## src/rtl/cc_bus_select_arbiter.sv

```systemverilog
// rtl/cc_bus_select_arbiter.sv - registered alternating-priority bus-source arbiter
// Optional watchdog enabled by defining CC_BUSSEL_TIMEOUT_EN.
module cc_bus_select_arbiter #(
    parameter int DATAWIDTH_SEL_CONTROL = 6,
    parameter int DATAWIDTH_SEL_REG     = 5,
    parameter int DATAWIDTH_BUS         = 4,
    parameter int NUM_SOURCES           = 12,
    parameter int HOLD_CYCLES           = 2,
    parameter int TIMEOUT_CYCLES        = 16
) (
    input  logic                             CC_BUSSEL_CLOCK_50,
    input  logic                             CC_BUSSEL_RESET_InHigh,
    input  logic [DATAWIDTH_SEL_CONTROL-1:0] CC_BUSSEL_control_InBUS,
    input  logic                             CC_BUSSEL_control_req_In,
    input  logic [DATAWIDTH_SEL_REG-1:0]     CC_BUSSEL_registro_InBUS,
    input  logic                             CC_BUSSEL_registro_req_In,
    input  logic                             CC_BUSSEL_release_In,
    output logic [DATAWIDTH_BUS-1:0]         CC_BUSSEL_data_OutBUS,
    output logic                             CC_BUSSEL_valid_Out,
    output logic                             CC_BUSSEL_owner_Out,
    output logic                             CC_BUSSEL_error_Out,
    output logic                             CC_BUSSEL_timeout_Out
);
    localparam int IDXW = (DATAWIDTH_SEL_CONTROL > DATAWIDTH_SEL_REG) ?
                          DATAWIDTH_SEL_CONTROL : DATAWIDTH_SEL_REG;
    localparam int HW   = (HOLD_CYCLES > 1) ? $clog2(HOLD_CYCLES) : 1;
    localparam logic [0:0] ST_IDLE  = 1'b0;
    localparam logic [0:0] ST_GRANT = 1'b1;

    if (NUM_SOURCES > (1 << DATAWIDTH_BUS) || HOLD_CYCLES < 1 || TIMEOUT_CYCLES < 1)
        $error("cc_bus_select_arbiter: illegal parameter combination");

    logic [0:0]               r_state;
    logic [HW-1:0]            r_hold;
    logic                     r_last_owner;
    logic [DATAWIDTH_BUS-1:0] r_data;
    logic                     r_valid;
    logic                     r_owner;
    logic                     r_error;

    logic                     w_force;
    logic                     w_honour;
    logic                     w_do_grant;
    logic                     w_win;
    logic [IDXW-1:0]          w_idx;
    logic                     w_oob;

`ifdef CC_BUSSEL_TIMEOUT_EN
    localparam int WW = $clog2(TIMEOUT_CYCLES + 1);
    logic [WW-1:0] r_wdog;
    logic          r_timeout;
    assign w_force = (32'(r_wdog) == TIMEOUT_CYCLES - 1);
    assign CC_BUSSEL_timeout_Out = r_timeout;
`else
    assign w_force = 1'b0;
    assign CC_BUSSEL_timeout_Out = 1'b0;
`endif

    // Owner bit doubles as requester id: 0 = control unit, 1 = register field.
    always_comb begin
        w_do_grant = 1'b0;
        w_win      = 1'b0;
        w_honour   = (r_state == ST_GRANT) &&
                     (((r_hold == '0) && CC_BUSSEL_release_In) || w_force);
        if (r_state == ST_IDLE) begin
            if (CC_BUSSEL_control_req_In && CC_BUSSEL_registro_req_In) begin
                w_do_grant = 1'b1;
                w_win      = ~r_last_owner;
            end else if (CC_BUSSEL_control_req_In || CC_BUSSEL_registro_req_In) begin
                w_do_grant = 1'b1;
                w_win      = CC_BUSSEL_registro_req_In;
            end
        end else if (w_honour) begin
            if (r_owner ? CC_BUSSEL_control_req_In : CC_BUSSEL_registro_req_In) begin
                w_do_grant = 1'b1;
                w_win      = ~r_owner;
            end else if (r_owner ? CC_BUSSEL_registro_req_In : CC_BUSSEL_control_req_In) begin
                w_do_grant = 1'b1;
                w_win      = r_owner;
            end
        end
        w_idx = w_win ? IDXW'(CC_BUSSEL_registro_InBUS) : IDXW'(CC_BUSSEL_control_InBUS);
        w_oob = (32'(w_idx) >= NUM_SOURCES);
    end

    always_ff @(posedge CC_BUSSEL_CLOCK_50) begin
        if (CC_BUSSEL_RESET_InHigh) begin
            r_state      <= ST_IDLE;
            r_hold       <= '0;
            r_last_owner <= 1'b1;
            r_data       <= '0;
            r_valid      <= 1'b0;
            r_owner      <= 1'b0;
            r_error      <= 1'b0;
`ifdef CC_BUSSEL_TIMEOUT_EN
            r_wdog       <= '0;
            r_timeout    <= 1'b0;
`endif
        end else if (w_do_grant) begin
            r_state      <= ST_GRANT;
            r_hold       <= HW'(HOLD_CYCLES - 1);
            r_last_owner <= w_win;
            r_owner      <= w_win;
            r_valid      <= 1'b1;
            r_data       <= w_oob ? '0 : w_idx[DATAWIDTH_BUS-1:0];
            if (w_oob)
                r_error <= 1'b1;
`ifdef CC_BUSSEL_TIMEOUT_EN
            r_wdog       <= '0;
            r_timeout    <= (TIMEOUT_CYCLES == 1);
`endif
        end else if (w_honour) begin
            r_state <= ST_IDLE;
            r_valid <= 1'b0;
            r_data  <= '0;
`ifdef CC_BUSSEL_TIMEOUT_EN
            r_wdog    <= '0;
            r_timeout <= 1'b0;
`endif
        end else if (r_state == ST_GRANT) begin
            if (r_hold != '0)
                r_hold <= r_hold - 1'b1;
`ifdef CC_BUSSEL_TIMEOUT_EN
            // Pulse is raised for the cycle in which the forced release will take effect.
            r_wdog    <= r_wdog + 1'b1;
            r_timeout <= (32'(r_wdog) + 1 == TIMEOUT_CYCLES - 1);
`endif
        end
    end

    assign CC_BUSSEL_data_OutBUS = r_data;
    assign CC_BUSSEL_valid_Out   = r_valid;
    assign CC_BUSSEL_owner_Out   = r_owner;
    assign CC_BUSSEL_error_Out   = r_error;
endmodule

```

## config.mk

```make
export PLATFORM = ihp-sg13g2
export DESIGN_NAME = cc_bus_select_arbiter
export DESIGN_NICKNAME = d
export VERILOG_FILES = /design/src/rtl/cc_bus_select_arbiter.sv
export SDC_FILE = /design/constraint.sdc
export NUM_CORES = 1
export LEC_CHECK = 0
export BUFFER_PORTS_ARGS = -buffer_cell sg13g2_buf_2
export CAP_MARGIN = 0
export CORE_AREA = 24 24 87 90
export CTS_BUF_LIST = sg13g2_buf_8 sg13g2_buf_16
export DETAILED_ROUTE_END_ITERATION = 6
export DIE_AREA = 0 0 111 114
export SLEW_MARGIN = 0
export SYNTH_ARGS = -nofsm -noshare
export SYNTH_HDL_FRONTEND = slang
export SYNTH_SLANG_ARGS = --single-unit
```

## constraint.sdc

```tcl
create_clock -name CC_BUSSEL_CLOCK_50 -period 1.1 [get_ports CC_BUSSEL_CLOCK_50]
set_clock_uncertainty 0.2 [all_clocks]
set_input_delay 0.11 -clock CC_BUSSEL_CLOCK_50 [delete_from_list [all_inputs] [get_ports CC_BUSSEL_CLOCK_50]]
set_output_delay 0.11 -clock CC_BUSSEL_CLOCK_50 [all_outputs]
set_load 0.02 [all_outputs]
```

# == Word-level counts from Yosys, hierarchy flattened ==
# Index checks and enable logic that the tools add are counted.
# classes
multipliers,0
n_mux,24
div_mod_pow,0
addsub,1
order_cmp,1
bitwise,3
shifts,0
reduce_logical,8
eq_ne,1
# op_table
op,n
$mux W1,20
$mux W4,3
$ge A6 B4 Y1 const B,1
$mux W6,1
$reduce_and A2 Y1,2
$reduce_bool A2 Y1,2
$logic_and A1 B1 Y1,3
$not A1 Y1,3
$ne A2 B1 Y1 const B,1
$logic_or A1 B1 Y1,1
$sub A1 B1 Y1 const B,1
# word_totals
input_bits,16
romBits,0
latch_bits,0
n_memories,0
register_bits,9
out_inout_bits,8
ramBits,0

# == Depth between registers and ports, before layout ==
# Gate-level depths: netlist of the first run.
# logic_depth
depth_word,9
mapped_depth,6
ltp_nobuf,5

# == Worst setup path before layout of the first run ==
# No wires, ideal clock.
# synth_timing
kind,register to register
startpoint,register r_owner (netlist: CC_BUSSEL_owner_Out)
endpoint,register r_error (netlist: CC_BUSSEL_error_Out)
arrival_ns,0.836
setup_ns,0.119
path_slack_ns,-0.055
path_stages_with_launch,7
path_cell_list,dfrbpq_1 -> and2_1 -> o21ai_1 -> nand3_1 -> buf_4 -> or4_1 -> nand3_1
# synth_between
elab_chain_len,8
word_cells_on_any_way,14
classes_between,order compare: 1; mux: 11; bitwise: 1; reduce/logical: 1
# synth_rtl
item,line,source
"start, declared",38,logic r_owner;
"start signal, assigned",103,r_owner <= w_win;
$mux W1 (2 in a row),77,end else if (r_owner ? CC_BUSSEL_registro_req_In : CC_BUSSEL_control_req_In) begin
$mux W1,74,if (r_owner ? CC_BUSSEL_control_req_In : CC_BUSSEL_registro_req_In) begin
$mux W1,73,end else if (w_honour) begin
$mux W1,65,if (r_state == ST_IDLE) begin
$mux W6,82,w_idx = w_win ? IDXW'(CC_BUSSEL_registro_InBUS) : IDXW'(CC_BUSSEL_control_InBUS);
$ge A6 B4 Y1,83,w_oob = (32'(w_idx) >= NUM_SOURCES);
$reduce_and A2 Y1 (no line) *,--,
"end signal, assigned",94,r_error <= 1'b0;
"end signal, assigned",107,r_error <= 1'b1;
"end, declared",39,logic r_error;
# Mark *: on every way between the ends. The rest lies on a longest branch, timed or not.
# A chain may end at the register's enable or synchronous reset.

# == Worst setup path after layout of the first run ==
# layout_timing
startpoint,register r_hold
endpoint,register r_data[3] (netlist: CC_BUSSEL_data_OutBUS[3])
# layout_between
elab_chain_len,9
word_cells_on_any_way,12
classes_between,order compare: 1; mux: 7; bitwise: 1; reduce/logical: 3
# layout_rtl
item,line,source
"start, declared",34,logic [HW-1:0] r_hold;
"start signal, assigned",101,r_hold <= HW'(HOLD_CYCLES - 1);
"start signal, assigned",122,r_hold <= r_hold - 1'b1;
$not A1 Y1 *,64,(((r_hold == '0) && CC_BUSSEL_release_In) || w_force);
$logic_and A1 B1 Y1 *,64,
$logic_and A1 B1 Y1 *,63,w_honour = (r_state == ST_GRANT) &&
$mux W1,73,
$mux W1,65,
$mux W6,82,
$ge A6 B4 Y1,83,
$mux W4,105,r_data <= w_oob ? '0 : w_idx[DATAWIDTH_BUS-1:0];
$mux W4,99,end else if (w_do_grant) begin
"end signal, assigned",105,
"end, declared",36,logic [DATAWIDTH_BUS-1:0] r_data;
# Marked as above.

==> results of run 1 <==
layout make-up:
class | count | area share [%]
clock inverters | 1 | 0.382
clock buffers | 3 | 4.97
tie cells | 10 | 5.10
flip-flops and latches | 9 | 31.2
multi-input cells | 47 | 31.8
repair buffers | 38 | 26.5
cells in the final DEF (no fill, tap or decap), drive strengths merged:
cell         instances
nor3                 3
tiehi                9
o21ai                1
dfrbpq               9
nand2               10
or4                  3
nand3b               3
tielo                1
nand3                4
nand4                4
or2                  2
inv                  1
and2                 1
a21o                 1
nand2b               6
dlygate4sd3          4
buf                 37
a21oi                7
nor2                 2
power by group through the flow:
stage / Combinational [W] / Clock [W] / Sequential, W
floorplan: 0.0000520 / 0 / 0.000488
global placement: 0.000111 / 0 / 0.000479
detailed placement: 0.000112 / 0 / 0.000479
CTS: 0.000126 / 0.000310 / 0.000476
global route: 0.000146 / 0.000330 / 0.000477
finish: 0.000133 / 0.000305 / 0.000476
registers in the layout, summed over array words and instances, names as in the netlist:
register               count
CC_BUSSEL_data_OutBUS      4
CC_BUSSEL_error_Out        1
CC_BUSSEL_owner_Out        1
CC_BUSSEL_valid_Out        1
r_hold                     1
r_last_owner               1
through the flow:
stage	instances	power, W
finish	108	0.000913
global placement	98	0.000590
global route	108	0.000953
detailed placement	98	0.000591
CTS	108	0.000911
floorplan	69	0.000540
cells by family after synthesis:
group	count (synthesis)	share of synthesized area, %
other	2	1.55
AOI/OAI and AO/OA	9	9.30
and+or+nand+nor	38	38.8
buffers and inverters	3	3.29
DFF	9	47.1
repair_timing:
action	CTS	global route
setup buffers	2	0
endpoints found under the hold margin	4	0
gates resized for setup	2	2
cloned	0	0
endpoints found under the setup margin	5	7
pin swaps	6	8
hold buffers	4	0
per-layer routing:
metal | up-vias | routed length [um]
Metal4 | 0 | 79
Metal2 | 239 | 1530
Metal5 | - | 0
Metal3 | 17 | 885
Metal1 | 305 | -
tightest hold or removal path, cell delays in order:
cell and delay, ps:
buf_2 60, nand2_1 30, nor3_1 30, nand3b_1 80
final timing paths:
path                                from                        to  cells past startpoint
max                               r_hold  CC_BUSSEL_data_OutBUS[3]                      5
min          CC_BUSSEL_registro_InBUS[1]  CC_BUSSEL_data_OutBUS[1]                      4
max reg2reg                       r_hold  CC_BUSSEL_data_OutBUS[3]                      5
min reg2reg          CC_BUSSEL_owner_Out       CC_BUSSEL_owner_Out                      2
==> results.json, run 1 <==
{
  "vias_per_cell": 5.19,
  "core_area_mm2": 0.00380,
  "synth_area_leaders": "dfrbpq_1 (47%), nand2_1 (7.8%), a21oi_1 (6.8%), nand2b_1 (4.8%), nand4_1 (4.7%)",
  "io_pins": 24,
  "final_max_slew_viol_count": 0,
  "ir_drop_uv": 3220,
  "sw_frac_of_total_pct": 19.0,
  "antenna_found_initial": 0,
  "synth_top_cell_by_area": "dfrbpq_1",
  "ant_nets": 0,
  "fin_util_pct": 37.5,
  "p_switching_w": 0.000173,
  "synthCells": 61,
  "die_y_um": 114,
  "nWellTaps": 0,
  "r2r_setup_slack_ps": -30,
  "netlist_area_um2": 936,
  "cp.arrival_ps": 930,
  "crit_buf_inv": 0,
  "fp.dieArea_mm2": 0.0127,
  "nNetsFinal": 125,
  "hold_class": "primary input to flip-flop",
  "power_leakage_nw": 154,
  "drtIter0Drc": 47,
  "clk_latency_ps": 130,
  "drive_above_1_share_pct": 30.6,
  "max-cap-violations": 0,
  "violations": "negative setup slack",
  "grt_max_degree": 8,
  "cts_root_buf": "buf_8",
  "area_delta_synth_final_pct": 52.1,
  "fill_cells": 261,
  "use_metal2_pct": 8.60,
  "tightestPinTransition_ps": 244,
  "tns_ps": -86.1,
  "drv_fanout": 0,
  "use_metal3_pct": 3.61,
  "yosys.cell_count.top_type": "nand2_1",
  "worst-endpoint-required_ps": 900,
  "crit_path_start_kind": "flip-flop",
  "grt.busiest_layer": "Metal2",
  "use_metal4_pct": 0,
  "die_w_um": 111,
  "via_count": 561,
  "power_density_mw_per_mm2": 641,
  "first_global_vias": 574,
  "max_slew_margin_pct": 90.3,
  "start_util_pct": 24.6,
  "multiInputGateArea_um2": 454,
  "pre_cts_ws_ps": -36.8,
  "dp_hpwl_mm": 1.92,
  "grt_usage_pct": 2.88,
  "htreeDepth": 1,
  "cts_tree": "done",
  "cts_buffer_depth": 2,
  "gp_congestion": 0.482,
  "regArea_um2": 445,
  "timing_hold_violations_final": 0,
  "rsz0062_at_grt": "yes",
  "finalWirelength_mm": 2.50,
  "n_antenna_cell": 0,
  "comb_power_share_pct": 14.5,
  "gr-total-overflow": 0,
  "yosys_warnings": 1,
  "cts_sinks": 9,
  "critical_path_class": "flip-flop to flip-flop",
  "path_delay_family": "simple AND/OR/NAND/NOR gates",
  "synth-seq-cells": 9,
  "final.min_clock_period_ps": 1130,
  "cts_buffers": 3,
  "worstPathMaxFanout": 4,
  "dpl_cell_area_mm2": 0.00125,
  "num_rows": 16,
  "p_int_w": 0.000740,
  "hold_slack_ps": 37.1,
  "crit_chain": "nand2b_2, a21o_2, or2_1, or4_1, nand3_1",
  "path_clk_slew_ps": 30,
  "fin_ws_ps": -26.8,
  "ys.flop_type": "dfrbpq_1",
  "p_clk_share_pct": 33.4,
  "ys_types": 20,
  "fin_area_mm2": 0.00142,
  "synth_common_cells": "nand2_1 (10), dfrbpq_1 (9), a21oi_1 (7), nand2b_1 (5)",
  "syn_avg_cell_area_um2": 15.3,
  "wl_per_cell_um": 23.1,
  "slowest_stage": "or4_1",
  "route.detailed.drc": 0,
  "max_freq_mhz": 887,
  "fin_crit_sh_pct": 102,
  "post-synth-top-area-fraction_pct": 47.1,
  "io_buffers": 22,
  "slowest_delay_ps": 190,
  "first_pass_iters": 4,
  "grt_first_pass_wirelength_mm": 3.79,
  "setup_viol": 5,
  "yosysSeqAreaShare_pct": 47.1,
  "status": "finished, violations left",
  "cp-end-kind": "flip-flop",
  "seqPwrFrac_pct": 52.1
}
Note: power is estimated with default switching activity, not from simulation.
==> run 2, diff against run 1 <==
Settings changed: ABC_AREA set to 1, TNS_END_PERCENT set to 30.
==> run 2 against run 1 <==
Against the previous run: the run ends with negative hold slack, negative setup slack unresolved; global-route usage fell by 0.60 points; sequential cell count unchanged; clock-buffer cell count unchanged; register-to-register slack got worse by 70 ps; power shrank 2.0%; synthesized cell count up 8.2%; highest routed layer is now Metal3.
==> results.json, run 2 <==
{
  "power_density_mw_per_mm2": 656,
  "ir_drop_uv": 4010,
  "r2r_setup_slack_ps": -90,
  "synth_common_cells": "nand2_1 (12), a21oi_1 (9), dfrbpq_1 (9), nand2_2 (7)",
  "grt_max_degree": 8,
  "crit_path_start_kind": "flip-flop",
  "drtIter0Drc": 9,
  "pre_cts_ws_ps": -112,
  "crit_path_frequent_cell": "nand2_2",
  "final_cell_mix": "buf_2 (22), buf_1 (13), nand2_1 (12)",
  "synth_area_leaders": "dfrbpq_1 (47%), nand2_1 (9.3%), a21oi_1 (8.7%), nand2_2 (8.1%), nand3_1 (4.8%)",
  "yosys_warnings": 1,
  "clk_latency_ps": 120,
  "worstPathMaxFanout": 5,
  "ys.flop_type": "dfrbpq_1",
  "p_switching_w": 0.000166,
  "final.min_clock_period_ps": 1190,
  "max_freq_mhz": 839,
  "num_rows": 16,
  "status": "finished, violations left",
  "power_leakage_nw": 156,
  "die_w_um": 111,
  "yosys.cell_count.top_type": "nand2_1",
  "slowest_delay_ps": 180,
  "grt_usage_pct": 2.28,
  "max-cap-violations": 0,
  "first_global_vias": 559,
  "p_clk_share_pct": 32.2,
  "drv_fanout": 0,
  "nWellTaps": 0,
  "core_area_mm2": 0.00380,
  "worst-endpoint-required_ps": 900,
  "hold_class": "primary input to flip-flop",
  "first_pass_iters": 2,
  "slowest_stage": "dfrbpq_2",
  "hold_start": "CC_BUSSEL_RESET_InHigh",
  "n_antenna_cell": 0,
  "vias_per_cell": 4.61,
  "gr-total-overflow": 0,
  "ys_types": 17,
  "via_count": 516,
  "violations": "negative hold slack, negative setup slack",
  "cts_buffers": 3,
  "tightestPinTransition_ps": 191,
  "synthCells": 66,
  "crit_buf_inv": 0,
  "route.detailed.drc": 0,
  "fill_cells": 268,
  "crit_chain": "nor2_2, nand3_1, nand2_2, nand2_2, nand2_2, nand2_2, nand2_2, nand4_1, a21oi_1",
  "yosysSeqAreaShare_pct": 47.0,
  "rr_worst_depth": 9,
  "cts_tree": "done",
  "cp-end-kind": "flip-flop",
  "r2r_start": "r_hold",
  "p_int_w": 0.000729,
  "area_delta_synth_final_pct": 45.5,
  "nNetsFinal": 129,
  "start_util_pct": 24.7,
  "dp_hpwl_mm": 1.83,
  "cts_sinks": 9,
  "holdPathEnd": "CC_BUSSEL_data_OutBUS[1]",
  "io_buffers": 22,
  "seqPwrFrac_pct": 53.2,
  "fin_ws_ps": -92.1,
  "wl_per_cell_um": 18.6,
  "fp.dieArea_mm2": 0.0127,
  "cts_root_buf": "buf_8",
  "final_max_slew_viol_count": 0,
  "max_slew_margin_pct": 92.4,
  "whs_path_depth": 2,
  "synth_top_cell_by_area": "dfrbpq_1",
  "die_y_um": 114,
  "critical_path_class": "flip-flop to flip-flop",
  "drive_above_1_share_pct": 35.7,
  "htreeDepth": 1,
  "post-synth-top-area-fraction_pct": 47.0,
  "largest_reg_flops": 4,
  "rsz0062_at_grt": "yes",
  "ant_nets": 0,
  "synth-seq-cells": 9,
  "path_depth": 9,
  "finalWirelength_mm": 2.09,
  "path_delay_family": "simple AND/OR/NAND/NOR gates",
  "fin_crit_sh_pct": 108,
  "fin_util_pct": 35.9,
  "sw_frac_of_total_pct": 18.6,
  "syn_avg_cell_area_um2": 14.2,
  "comb_power_share_pct": 14.6,
  "hold_slack_ps": -60.7,
  "gp_congestion": 0.502,
  "timing_hold_violations_final": 5,
  "netlist_area_um2": 938,
  "antenna_found_initial": 0,
  "setup_viol": 5,
  "cp.arrival_ps": 990,
  "r2r_end": "CC_BUSSEL_data_OutBUS[0]",
  "io_pins": 24,
  "cts_buffer_depth": 2,
  "path_clk_slew_ps": 30,
  "grt_first_pass_wirelength_mm": 3.14,
  "final_common_cell": "buf_2"
}
==> run 2: cell count changes in the layout (fill, tap and decap cells not counted), sizes merged, moves of 4 or more <==
cell	before	now
dlygate4sd3	4	0
nand2	10	19
nor2	2	8
inv	1	6
nand2b	6	0
==> run 2: how the worst max path moves through the flow <==
stage                                    start                       end  slack [ps]
after global routing                    r_hold  CC_BUSSEL_data_OutBUS[3]        -200
after detailed placement  CC_BUSSEL_release_In  CC_BUSSEL_data_OutBUS[0]        -110
after floorplan            CC_BUSSEL_owner_Out  CC_BUSSEL_data_OutBUS[0]         -20
after CTS                               r_hold  CC_BUSSEL_data_OutBUS[0]        -120
after global placement    CC_BUSSEL_release_In  CC_BUSSEL_data_OutBUS[0]         -90
final                                   r_hold  CC_BUSSEL_data_OutBUS[0]         -90
==> run 2: logic make-up after synthesis <==
family | synth area share [%]
buffers and inverters | 3.87
flip-flops | 47.0
AND/OR/NAND/NOR | 36.6
AO/OA/AOI/OAI | 11.0
other | 1.55
==> run 2: cell type report <==
class	count	area (um^2)	share of cell area [%]
Tie cell	10	72.6	5.32
Timing Repair Buffer	35	294	21.5
Inverter	5	29.0	2.13
Multi-Input combinational cell	49	446	32.7
Clock inverter	1	5.44	0.399
Clock buffer	3	70.8	5.19
Sequential cell	9	446	32.7
==> run 2: routing by layer <==
layer / routed length [um] / track usage, % / vias to the layer above / part of all wire, %
Metal5: 0 / 0 / - / 0
Metal3: 936 / 3.69 / 0 / 45
Metal4: 0 / 0 / 0 / 0
Metal1: - / - / 309 / -
Metal2: 1150 / 5.67 / 207 / 55
==> run 2: metrics by stage <==
step | setup TNS, ps | cell area, um^2 | power, W | instances
after detailed placement | -472 | 1290 | 0.000610 | 108
after CTS | -491 | 1360 | 0.000902 | 112
after global routing | -1000 | 1360 | 0.000934 | 112
after floorplan | -84.0 | 1000 | 0.000549 | 74
final | -379 | 1360 | 0.000895 | 112
after global placement | -367 | 1290 | 0.000608 | 108
==> run 2: power groups by stage <==
stage | Clock [W] | Sequential (W) | Combinational (W)
detailed placement | 0 | 0.000478 | 0.000132
finish | 0.000288 | 0.000476 | 0.000131
global route | 0.000310 | 0.000477 | 0.000147
CTS | 0.000294 | 0.000475 | 0.000132
floorplan | 0 | 0.000487 | 0.0000618
global placement | 0 | 0.000478 | 0.000130
==> run 2: worst register-to-register path, stage by stage, from the launching register on <==
cell,delay [ps]
dfrbpq_2,180
nor2_2,70
nand3_1,90
nand2_2,80
nand2_2,100
nand2_2,50
nand2_2,50
nand2_2,60
nand4_1,110
a21oi_1,90
==> run 2: timing repair <==
item / in CTS / in global routing
resized for setup: 0 / 1
endpoints found under the hold margin: 5 / 5
setup endpoints to repair: 5 / 6
setup buffers: 0 / 0
==> run 3, diff against run 2 <==
Settings changed: PLACE_DENSITY_LB_ADDON set to 0.05.
Clock period 1.1 ns to 1.2 ns, I/O delays scaled along.
==> run 3 against run 2 <==
Against the previous run: the flow now finishes without violations; non-clock buffer count is 1 lower; worst setup slack improved by 94 ps; design area is 0.13% higher; maximum frequency fell by 0.53%; via count rose by 1.9%; largest cell class is now multi-input combinational cells; combinational power down 8%; power decreased by 7.6%.
==> results.json, run 3 (synthesis results as in run 2) <==
{
  "startpoint": "r_hold",
  "route.detailed.drc": 0,
  "nWellTaps": 0,
  "timing_hold_violations_final": 0,
  "drive_above_1_share_pct": 35.1,
  "use_metal2_pct": 5.59,
  "final.min_clock_period_ps": 1200,
  "power_leakage_nw": 156,
  "largest_reg_flops": 4,
  "pre_cts_ws_ps": -16.5,
  "status": "complete, no violations",
  "power_density_mw_per_mm2": 605,
  "die_y_um": 114,
  "setup_viol": 0,
  "rr_worst_depth": 9,
  "io_buffers": 22,
  "max_freq_mhz": 834,
  "grt_first_pass_wirelength_mm": 3.55,
  "worst-endpoint-required_ps": 1000,
  "r2r_end": "CC_BUSSEL_data_OutBUS[1]",
  "via_count": 526,
  "use_metal4_pct": 0,
  "vias_per_cell": 4.74,
  "ir_drop_uv": 4560,
  "io_pins": 24,
  "drtIter0Drc": 14,
  "first_pass_iters": 4,
  "use_metal3_pct": 5.31,
  "crit_chain": "nor2_2, nand3_1, nand2_2, nand2_2, nand2_2, nand2_2, nand2_2, nand4_1, a21oi_1",
  "r2r_start": "r_hold",
  "finalWirelength_mm": 2.24,
  "core_area_mm2": 0.00380,
  "max-cap-violations": 0,
  "crit_path_frequent_cell": "nand2_2",
  "start_util_pct": 24.7,
  "n_antenna_cell": 0,
  "final_cell_mix": "buf_2 (22), nand2_1 (12), buf_1 (11)",
  "hold_class": "primary input to flip-flop",
  "ant_nets": 0,
  "fin_crit_sh_pct": 99.9,
  "rsz0062_at_grt": "yes",
  "r2r_setup_slack_ps": 1,
  "fin_util_pct": 35.9,
  "finalPower_w": 0.000827,
  "grt.busiest_layer": "Metal2",
  "fp.dieArea_mm2": 0.0127,
  "dp_hpwl_mm": 1.95,
  "area_delta_synth_final_pct": 45.6,
  "slowest_delay_ps": 190,
  "crit_end": "CC_BUSSEL_data_OutBUS[1]",
  "worstPathMaxFanout": 5,
  "clk_latency_ps": 120,
  "slowest_stage": "dfrbpq_2",
  "gp_congestion": 0.523,
  "tightestPinTransition_ps": 195,
  "grt_usage_pct": 2.73,
  "path_clk_slew_ps": 30,
  "cts_buffer_depth": 2,
  "die_w_um": 111,
  "cp-end-kind": "flip-flop",
  "crit_path_start_kind": "flip-flop",
  "fin_ws_ps": 1.50,
  "antenna_found_initial": 0,
  "final_common_cell": "buf_2",
  "first_global_vias": 579,
  "drv_fanout": 0,
  "cts_sinks": 9,
  "cts_root_buf": "buf_8",
  "gr-total-overflow": 0,
  "max_slew_margin_pct": 92.2,
  "cp.arrival_ps": 1000,
  "num_rows": 16,
  "nNetsFinal": 128,
  "final_max_slew_viol_count": 0,
  "wl_per_cell_um": 20.2,
  "cts_buffers": 3,
  "critical_path_class": "flip-flop to flip-flop",
  "cts_tree": "done",
  "grt_max_degree": 8,
  "htreeDepth": 1,
  "postCtsSetupRepairBufs": 0
}
-- run 3: cell count changes in the layout (fill, tap and decap cells not counted) --
| cell | delta |
|---|---|
| nor2_2 | +1 |
| buf_1 | -2 |
| dlygate4sd3_1 | +1 |
| nor2_1 | -1 |
| dfrbpq_2 | -2 |
| dfrbpq_1 | +2 |
-- run 3: how the worst min path moves through the flow --
stage                           startpoint                       end  depth (start not counted)
floorplan           CC_BUSSEL_RESET_InHigh  CC_BUSSEL_data_OutBUS[0]                          1
finish              CC_BUSSEL_RESET_InHigh       CC_BUSSEL_owner_Out                          3
detailed placement  CC_BUSSEL_RESET_InHigh  CC_BUSSEL_data_OutBUS[3]                          2
global placement    CC_BUSSEL_RESET_InHigh  CC_BUSSEL_data_OutBUS[3]                          2
CTS                 CC_BUSSEL_RESET_InHigh       CC_BUSSEL_owner_Out                          3
global route        CC_BUSSEL_RESET_InHigh  CC_BUSSEL_data_OutBUS[0]                          3
-- run 3: worst max-delay path, delay by kind of cell (launching register included) --
| kind | cells | cell delay (ps) |
|---|---|---|
| AND/OR/NAND/NOR | 8 | 590 |
| flip-flops | 1 | 190 |
| AO/OA/AOI/OAI | 1 | 80 |
-- run 3: layer usage --
metal / up-vias / wire length, um
Metal1: 309 / -
Metal2: 217 / 1020
Metal3: 0 / 1220
Metal4: 0 / 0
Metal5: - / 0
-- run 3: repair_timing --
item	in CTS	in global routing
endpoints found under the hold margin	3	0
gates resized for setup	1	1
hold buffers	1	0
endpoints found under the setup margin	1	5
-- run 3: report_power, final --
group          switching, W  total, W  internal (W)
logic             0.0000687  0.000121     0.0000521
registers        0.00000626  0.000435      0.000429
clock network     0.0000848  0.000271      0.000186
-- run 3: layout make-up --
| type | count | area [um^2] |
|---|---|---|
| Fill cell | 266 | 2440 |
| Multi-Input combinational cell | 49 | 450 |
| Sequential cell | 9 | 443 |
| Timing Repair Buffer | 34 | 296 |
| Tie cell | 10 | 72.6 |
| Clock buffer | 3 | 70.8 |
| Inverter | 5 | 29.0 |
| Clock inverter | 1 | 5.44 |
-- run 3: metrics by stage --
step,hold slack [ps],cells,area [um^2],TNS [ps]
after floorplan,-27.3,74,996,0
after global placement,66.5,106,1270,0
after detailed placement,66.0,106,1270,-16.5
after CTS,73.7,111,1360,-10.0
after global routing,96.1,111,1370,-290
final,68.9,111,1370,0
